**config.mk**
```make
export PLATFORM = ihp-sg13g2
export DESIGN_NAME = daxi_arbiter
export DESIGN_NICKNAME = d
export VERILOG_FILES = /design/src/rtl/daxi_arb_pkg.sv /design/src/rtl/daxi_arb_id_fifo.sv /design/src/rtl/daxi_arbiter.sv
export SDC_FILE = /design/constraint.sdc
export NUM_CORES = 1
export LEC_CHECK = 0
export BUFFER_PORTS_ARGS = -buffer_cell sg13g2_buf_2
export CAP_MARGIN = 20
export CORE_MARGIN = 35
export CORE_UTILIZATION = 30
export CTS_CLUSTER_SIZE = 8
export DETAILED_ROUTE_END_ITERATION = 10
export HOLD_SLACK_MARGIN = 0.06
export PLACE_DENSITY = 0.7
export SETUP_SLACK_MARGIN = 0.02
export SYNTH_ARGS = -nofsm -noshare
export SYNTH_HDL_FRONTEND = slang
export SYNTH_SLANG_ARGS = --single-unit
```
**constraint.sdc**
```tcl
create_clock -name cpu_clk -period 2.15 [get_ports cpu_clk]
set_input_delay 0.645 -clock cpu_clk [delete_from_list [all_inputs] [get_ports cpu_clk]]
set_output_delay 0.645 -clock cpu_clk [all_outputs]
set_load 0.03 [all_outputs]
```
**src/rtl/daxi_arb_pkg.sv**
```systemverilog
// Shared types and defaults for the DAXI arbiter: requester IDs and
// the default depth of the outstanding-read ID tracker.
package daxi_arb_pkg;

    typedef logic [0:0] req_id_t;

    localparam req_id_t REQ_LSU = 1'b0;
    localparam req_id_t REQ_DBG = 1'b1;

    localparam int RD_DEPTH_DEF = 4;

endpackage

```
**src/rtl/daxi_arb_id_fifo.sv**
```systemverilog
// In-order tracker of requester IDs for outstanding DAXI reads.
// Full/empty come from the count before this cycle's push/pop.
module daxi_arb_id_fifo
    import daxi_arb_pkg::*;
#(
    parameter int DEPTH = RD_DEPTH_DEF
) (
    input  logic    clk,
    input  logic    rst_n,
    input  logic    push,
    input  logic    pop,
    input  req_id_t din,
    output req_id_t dout,
    output logic    full,
    output logic    empty
);

    localparam int PW = $clog2(DEPTH);
    localparam int CW = PW + 1;

    req_id_t        mem_q [DEPTH];
    logic [PW-1:0]  wr_ptr_q, wr_ptr_d;
    logic [PW-1:0]  rd_ptr_q, rd_ptr_d;
    logic [CW-1:0]  count_q, count_d;
    logic           push_ok_s, pop_ok_s;

    assign full      = (count_q == CW'(DEPTH));
    assign empty     = (count_q == {CW{1'b0}});
    assign dout      = mem_q[rd_ptr_q];
    assign push_ok_s = push && !full;
    assign pop_ok_s  = pop && !empty;

    // Next-state for pointers and occupancy; pointers wrap on the power-of-2 depth.
    always_comb begin
        wr_ptr_d = wr_ptr_q;
        rd_ptr_d = rd_ptr_q;
        count_d  = count_q;
        if (push_ok_s) begin
            wr_ptr_d = wr_ptr_q + PW'(1);
        end else begin
            wr_ptr_d = wr_ptr_q;
        end
        if (pop_ok_s) begin
            rd_ptr_d = rd_ptr_q + PW'(1);
        end else begin
            rd_ptr_d = rd_ptr_q;
        end
        case ({push_ok_s, pop_ok_s})
            2'b10:   count_d = count_q + CW'(1);
            2'b01:   count_d = count_q - CW'(1);
            default: count_d = count_q;
        endcase
    end

    // Pointer, count and storage registers.
    always_ff @(posedge clk or negedge rst_n) begin
        if (!rst_n) begin
            wr_ptr_q <= {PW{1'b0}};
            rd_ptr_q <= {PW{1'b0}};
            count_q  <= {CW{1'b0}};
            for (int i = 0; i < DEPTH; i++) begin
                mem_q[i] <= REQ_LSU;
            end
        end else begin
            wr_ptr_q <= wr_ptr_d;
            rd_ptr_q <= rd_ptr_d;
            count_q  <= count_d;
            if (push_ok_s) begin
                mem_q[wr_ptr_q] <= din;
            end
        end
    end

endmodule

```
**src/rtl/daxi_arbiter.sv**
```systemverilog
// Two-requester arbiter for the data-AXI port with in-order read-return routing.
// Define DAXI_ARB_RR_EN for round-robin; otherwise m0 has fixed priority.
module daxi_arbiter
    import daxi_arb_pkg::*;
#(
    parameter int ADDR_WIDTH = 32,
    parameter int DATA_WIDTH = 32,
    parameter int RD_DEPTH   = RD_DEPTH_DEF
) (
    input  logic                  cpu_clk,
    input  logic                  cpu_resetn,
    input  logic                  m0_access,
    input  logic                  m0_rd0_wr1,
    input  logic [3:0]            m0_byte_strobe,
    input  logic [ADDR_WIDTH-1:0] m0_addr,
    input  logic [DATA_WIDTH-1:0] m0_write_data,
    output logic                  m0_accept,
    output logic [DATA_WIDTH-1:0] m0_read_data,
    output logic                  m0_read_data_valid,
    input  logic                  m1_access,
    input  logic                  m1_rd0_wr1,
    input  logic [3:0]            m1_byte_strobe,
    input  logic [ADDR_WIDTH-1:0] m1_addr,
    input  logic [DATA_WIDTH-1:0] m1_write_data,
    output logic                  m1_accept,
    output logic [DATA_WIDTH-1:0] m1_read_data,
    output logic                  m1_read_data_valid,
    output logic                  DAXI_access,
    output logic [3:0]            DAXI_byte_strobe,
    output logic                  DAXI_rd0_wr1,
    output logic [ADDR_WIDTH-1:0] DAXI_addr,
    output logic [DATA_WIDTH-1:0] DAXI_write_data,
    input  logic                  DAXI_trans_buffer_full,
    input  logic [DATA_WIDTH-1:0] DAXI_read_data,
    input  logic                  DAXI_read_data_valid,
    output logic                  arb_err
);

    logic    slot_open_s, rd_room_s;
    logic    elig0_s, elig1_s, gnt0_s, gnt1_s;
    logic    push_s, pop_s, fifo_full_s, fifo_empty_s;
    req_id_t push_id_s, fifo_dout_s;
    logic    arb_err_q, arb_err_d;

    // A write only needs DAXI room, so a full ID tracker never blocks writes.
    assign slot_open_s = !DAXI_trans_buffer_full;
    assign rd_room_s   = slot_open_s && !fifo_full_s;
    assign elig0_s     = m0_access && (m0_rd0_wr1 ? slot_open_s : rd_room_s);
    assign elig1_s     = m1_access && (m1_rd0_wr1 ? slot_open_s : rd_room_s);

`ifdef DAXI_ARB_RR_EN
    req_id_t rr_last_q, rr_last_d;

    // Remember the most recent grantee for the next contention.
    always_comb begin
        rr_last_d = rr_last_q;
        if (gnt0_s) begin
            rr_last_d = REQ_LSU;
        end else if (gnt1_s) begin
            rr_last_d = REQ_DBG;
        end else begin
            rr_last_d = rr_last_q;
        end
    end

    // Round-robin history; reset to DBG so LSU wins the first contention.
    always_ff @(posedge cpu_clk or negedge cpu_resetn) begin
        if (!cpu_resetn) begin
            rr_last_q <= REQ_DBG;
        end else begin
            rr_last_q <= rr_last_d;
        end
    end
`endif

    // Single grant per cycle among eligible requesters.
    always_comb begin
        gnt0_s = 1'b0;
        gnt1_s = 1'b0;
        if (elig0_s && elig1_s) begin
`ifdef DAXI_ARB_RR_EN
            gnt0_s = (rr_last_q != REQ_LSU);
            gnt1_s = (rr_last_q == REQ_LSU);
`else
            gnt0_s = 1'b1;
            gnt1_s = 1'b0;
`endif
        end else begin
            gnt0_s = elig0_s;
            gnt1_s = elig1_s;
        end
    end

    // Drive the granted request onto DAXI; zeros when nothing is granted.
    always_comb begin
        DAXI_access      = gnt0_s || gnt1_s;
        DAXI_byte_strobe = 4'b0000;
        DAXI_rd0_wr1     = 1'b0;
        DAXI_addr        = {ADDR_WIDTH{1'b0}};
        DAXI_write_data  = {DATA_WIDTH{1'b0}};
        if (gnt0_s) begin
            DAXI_byte_strobe = m0_byte_strobe;
            DAXI_rd0_wr1     = m0_rd0_wr1;
            DAXI_addr        = m0_addr;
            DAXI_write_data  = m0_write_data;
        end else if (gnt1_s) begin
            DAXI_byte_strobe = m1_byte_strobe;
            DAXI_rd0_wr1     = m1_rd0_wr1;
            DAXI_addr        = m1_addr;
            DAXI_write_data  = m1_write_data;
        end else begin
            DAXI_access      = 1'b0;
        end
    end

    assign m0_accept = gnt0_s;
    assign m1_accept = gnt1_s;
    assign push_s    = (gnt0_s && !m0_rd0_wr1) || (gnt1_s && !m1_rd0_wr1);
    assign push_id_s = gnt1_s ? REQ_DBG : REQ_LSU;
    assign pop_s     = DAXI_read_data_valid && !fifo_empty_s;

    daxi_arb_id_fifo #(
        .DEPTH (RD_DEPTH)
    ) u_id_fifo (
        .clk   (cpu_clk),
        .rst_n (cpu_resetn),
        .push  (push_s),
        .pop   (pop_s),
        .din   (push_id_s),
        .dout  (fifo_dout_s),
        .full  (fifo_full_s),
        .empty (fifo_empty_s)
    );

    // Steer returned read data to the requester at the head of the tracker.
    always_comb begin
        m0_read_data       = {DATA_WIDTH{1'b0}};
        m1_read_data       = {DATA_WIDTH{1'b0}};
        m0_read_data_valid = 1'b0;
        m1_read_data_valid = 1'b0;
        if (pop_s && (fifo_dout_s == REQ_LSU)) begin
            m0_read_data       = DAXI_read_data;
            m0_read_data_valid = 1'b1;
        end else if (pop_s) begin
            m1_read_data       = DAXI_read_data;
            m1_read_data_valid = 1'b1;
        end else begin
            m0_read_data_valid = 1'b0;
        end
    end

    assign arb_err_d = arb_err_q | (DAXI_read_data_valid & fifo_empty_s);
    assign arb_err   = arb_err_q;

    // Sticky flag for a read return that has no outstanding owner.
    always_ff @(posedge cpu_clk or negedge cpu_resetn) begin
        if (!cpu_resetn) begin
            arb_err_q <= 1'b0;
        end else begin
            arb_err_q <= arb_err_d;
        end
    end

endmodule

```
======== Word-level counts from Yosys, hierarchy flattened ========
Cells that the tools add are included.
word-level totals
  register bits after elaboration ......... 12
  input bits .............................. 176
  output and inout port bits .............. 139
  word-level logic and storage cells ...... 71
operators by class
  add/subtract/negate cells ............... 4
  $lt $le $gt $ge ......................... 3
  equality and inequality tests ........... 3
  multiplexer cells ....................... 28
  bitwise gates (word level) .............. 5
  reduce and logical (&&, ||, !) cells .... 20
operators with widths
  cell                   count
  $mux W32               7
  $mux W1                15
  $logic_and A1 B1 Y1    11
  $mux W4                2
  $ge A3 B3 Y1 const B   2
  $not A2 Y3             2
  $pmux W3 S2            1
  $logic_not A1 Y1       5
  $add A2 B1 Y2 const B  2
  $bwmux W4              1
  $add A3 B1 Y3 const B  1
  $eq A3 B3 Y1 const B   1
  $logic_not A3 Y1       1
  $lt A3 B1 Y1 const B   1
  $sub A3 B1 Y3 const B  1
  $bmux W1 S2            1
  $demux W1 S2           1
  $eq A2 B1 Y1 const B   1
  $eq A2 B2 Y1 const B   1
  $logic_or A1 B1 Y1     2
  $reduce_bool A2 Y1     1
  $and A1 B1 Y1          1
  $not A1 Y1             1
  $or A1 B1 Y1           1

======== Longest topological paths before layout ========
  depth after elaboration ................. 12
  mapped depth ............................ 9
  depth with buffers taken out ............ 4

======== Cells and area by module ========
Synthesis repeated with hierarchy kept, for this count alone.
unflattened totals
  cells, all modules ...................... 306
  area total of the unflattened synthesis .. 4111.4 um^2
modules (own cells, without submodules)
  module            times used  cells an instance  area an instance (um^2)  seq. area each (um^2)
  daxi_arbiter      1           256                3050.0                   49.0
  daxi_arb_id_fifo  1           50                 1061.3                   538.9

======== Worst setup path after synthesis ========
No wires, ideal clock.
  kind .................................... in2out
  from .................................... in m0_rd0_wr1
  to ...................................... out DAXI_addr[26]
  data arrival time ....................... 1.461 ns
  data required time ...................... 1.505 ns
  slack ................................... 0.044 ns
  stages on the path ...................... 6
  path buffers ............................ 3
  cells stage by stage .................... or3_1 > buf_2 > a221oi_1 > buf_2 > buf_2 > a21o_1
on the way
  word-level cells in the longest chain between the ends .. 6
  elaborated cells between the ends (all ways) .. 7
  classes of those cells .................. 5 x mux; 2 x reduce/logical
RTL lines
  item                 line                 RTL
  start: declaration   daxi_arbiter.sv:13   input logic m0_rd0_wr1,
  $mux W1              daxi_arbiter.sv:48   assign elig0_s = m0_access && (m0_rd0_wr1 ? slot_open_s : rd_room_s);
  $logic_and A1 B1 Y1  daxi_arbiter.sv:48
  $logic_and A1 B1 Y1  daxi_arbiter.sv:80   if (elig0_s && elig1_s) begin
  $mux W1              daxi_arbiter.sv:80
  net m1_accept        daxi_arbiter.sv:25   output logic m1_accept,
  $mux W32             daxi_arbiter.sv:106  end else if (gnt1_s) begin
  $mux W32             daxi_arbiter.sv:101  if (gnt0_s) begin
  end: declaration     daxi_arbiter.sv:31   output logic [ADDR_WIDTH-1:0] DAXI_addr,
The timed path passes the listed nets, and every way through them passes these cells.

======== Worst setup path in the final report ========
  from .................................... in m0_rd0_wr1
  to ...................................... out DAXI_write_data[26]
on the way
  word-level cells in the longest chain between the ends .. 6
  elaborated cells between the ends (all ways) .. 7
  classes of those cells .................. 5 x mux; 2 x reduce/logical
RTL lines
  item                   line                 RTL
  $mux W1 *              daxi_arbiter.sv:48
  $logic_and A1 B1 Y1 *  daxi_arbiter.sv:48
  $logic_and A1 B1 Y1    daxi_arbiter.sv:80
  $mux W1                daxi_arbiter.sv:80
  $mux W32               daxi_arbiter.sv:106
  $mux W32 *             daxi_arbiter.sv:101
  end: declaration       daxi_arbiter.sv:32   output logic [DATA_WIDTH-1:0] DAXI_write_data,
Mark *: on every way between the ends. The rest lies on a longest branch, timed or not.

==> out/results.ini <==
[clock_network]
cts_sinks=12
clockRootBuffer=buf_4
htreeDepth=1
cts.path.max_buffers=2
clkSlewWorstSetupHoldPaths_ns=0.04
cts_buffers=3
clk_latency_ns=0.17
cts_tree=built
cts.hold.buffers_added=0

[setup_path]
critPathTopFamily=buffers and inverters
critPathMaxStageDelay_ns=0.15
r2r_setup_slack_ns=1.00
criticalPathCategory=in -> out
crit_path_max_fanout=8
path_buf_inv=6
r2r_start=u_id_fifo.count_q[1]
worstPathRequired_ns=1.50
crit_arrival_ns=1.59
crit_top_cell=buf_16
worstReg2RegEnd=u_id_fifo.mem_q[0]
worstPathCellList=buf_8 -> or3_1 -> a221oi_1 -> buf_2 -> buf_16 -> buf_16 -> buf_16 -> a21o_1 -> buf_8
cp-end-kind=output port
timing.reg2reg.worst_path_depth=6
critical_path_depth=9
cp-start-kind=input pin
crit_slowest_cell=or3_1

[timing]
fin_worst_skew_ns=0.001313
drv_fanout=0
hold_ws_ns=0.2899
rsz0062_at_grt=true
hold_viol=0
finalMaxSlewViolations=0
setup_slack_ns=-0.08955
slew_headroom_pct=87.12
max_freq_ghz=0.4465
setup_viol=54
tns_ns=-2.340
min_period_ns=2.240
min_period_over_period_pct=104.2
worst_slew_pin_slew_ns=0.3230

[global_routing]
grt_usage_pct=9.444
top_usage_layer=Metal2
metal4_usage_pct=0.1094
grt_pass1_wl_mm=35.91
grt_remaining_overflow=0
gr-usage-metal3_pct=18.05
grt_util_metal2_pct=19.71
antenna_found_initial=0
grt_start_max_net_pins=9
grt_pass1_vias=3898

[worst_hold_path]
whs_endpoint=arb_err
min_from=arb_err
holdPathStages=1
min_path_type=reg -> reg

[detailed_routing]
ant_nets=0
wl_per_cell_um=41.97
drc=0
drt_wl_total_mm=28.29
drt_iter0_drc=316
routed-via-count=3983
first_pass_iters=4
vias_per_cell=5.909

[run_status]
violations=negative setup slack
status=finished with violations

[floorplan]
fp.dieW_um=187.5
initial_core_util_pct=31.19
rows=30
die_area_um2=35160
die_y_um=187.5
core_um2=13280
io-pin-count=315
n_tap_cell=0

[finish]
fin_nets=852
diodes=0
fin_area_um2=8753
area_delta_synth_final_pct=111.3
drive_gt1_share_pct=54.01

[synth]
synth.avg_cell_area_um2=13.03
syn_inst=318
syn_area_um2=4142
synth_cell_type_count=28
yosysSeqAreaShare_pct=14.19
synthDominantCellAreaShare_pct=23.83
syn_nets=494
synth_top_cell_by_area=and4_1
synth_area_leaders=and4_1, a21o_1, dfrbpq_1
ys_ff_latch=12
yosys_warnings=1

[run]
cap_violations=0

[placed_design]
post-dp-hpwl_mm=22.44
gp_congestion=0.6750
portBuffers=314
place_area_um2=7321

[power_and_ir_drop]
powerDensity_nw_per_um2=193.7
ir_worst_vdd_v=0.007487
leakage_uw=0.4024

==> power by group <==
| group | switching, µW | total [µW] | internal, µW |
|---|---|---|---|
| clock | 42.9 | 94.4 | 51.3 |
| sequential | 40.1 | 455 | 415 |
| combinational | 587 | 1150 | 558 |
| total | 670 | 1700 | 1020 |
==> worst max-delay path by stage <==
| stage | startpoint | end | slack, ns |
|---|---|---|---|
| 2_1_floorplan | m0_rd0_wr1 | DAXI_addr[26] | 0.04 |
| 3_3_place_gp | m0_rd0_wr1 | DAXI_write_data[21] | -0.1 |
| 3_5_place_dp | m0_rd0_wr1 | DAXI_addr[27] | -0.13 |
| 4_1_cts | m0_rd0_wr1 | DAXI_addr[1] | -0.06 |
| 5_1_grt | m0_rd0_wr1 | DAXI_write_data[26] | -0.13 |
| 6_report | m0_rd0_wr1 | DAXI_write_data[26] | -0.09 |
==> logic make-up (layout without fill, tap and decap cells) <==
group / Yosys count / in the layout / share of synthesized area, %
simple gates: 165 / 165 / 45.55
compound gates: 79 / 79 / 24.00
buf+inv: 51 / 407 / 11.30
flops: 12 / 12 / 14.19
mux: 7 / 7 / 3.548
xor+xnor: 4 / 4 / 1.402
==> layout by cell type, fill, tap and decap left out, types with 3 or more instances in the layout <==
cell type  instances
a21o_1            71
a221oi_1           3
and2_1            64
and4_1            68
buf_1             38
buf_16             8
buf_2            257
buf_4             21
buf_8             74
dfrbpq_1          12
inv_1              8
mux2_1             6
nand2b_1           3
nand3b_1           3
nor2_1             4
nor2b_1            3
nor3_1             4
nor4_1             4
or2_1              3
xnor2_1            4
==> metrics by stage <==
step / utilization, % / setup WS [ns] / instances / power, µW
2_1_floorplan: - / 0.04435 / 318 / 1032
3_3_place_gp: 54.96 / -0.09975 / 664 / 1428
3_5_place_dp: 55.12 / -0.1333 / 667 / 1451
4_1_cts: 62.95 / -0.05636 / 671 / 1644
5_1_grt: 65.90 / -0.1347 / 674 / 1772
6_report: 65.90 / -0.08955 / 674 / 1695
==> what timing repair did <==
item / CTS / global route
pin swaps: 40 / 28
gates resized for setup: 136 / 47
endpoints found under the setup margin: 71 / 100
setup buffers: 1 / 3
==> sequential cells by signal (all words and copies together), names as in the netlist <==
register	flops
arb_err	1
u_id_fifo.count_q	3
u_id_fifo.mem_q	4
u_id_fifo.rd_ptr_q	2
u_id_fifo.wr_ptr_q	2
==> per-layer routing <==
metal   vias up  share of wire, %  wire length, µm
Metal1     1892                 -                -
Metal2     1882                44            12380
Metal3      209                52            14680
Metal4        0               4.4             1233
Metal5        -                 0                0
==> cell usage after synthesis <==
cell	number
and3_1	2
nor3_1	4
nand3b_1	3
nand2b_1	3
nor2_2	1
buf_4	1
or2_1	3
inv_1	9
dfrbpq_1	12
a22oi_1	2
mux4_1	1
xnor2_1	4
and4_1	68
nand4_1	1
a221oi_1	3
buf_1	30
nor2_1	5
o21ai_1	1
nor2b_1	4
mux2_1	6
nor4_1	4
a21oi_1	2
buf_2	5
a21o_1	71
nand2_1	2
and2_1	64
or3_1	1
buf_8	6
==> cell type report <==
| type | instances | area [µm²] |
|---|---|---|
| Timing Repair Buffer | 395 | 4977 |
| Inverter | 9 | 50.80 |
| Fill cell | 615 | 4529 |
| Sequential cell | 12 | 587.9 |
| Multi-Input combinational cell | 255 | 3094 |
| Clock buffer | 3 | 43.55 |
No activity file was read; power rests on OpenSTA's default activity.
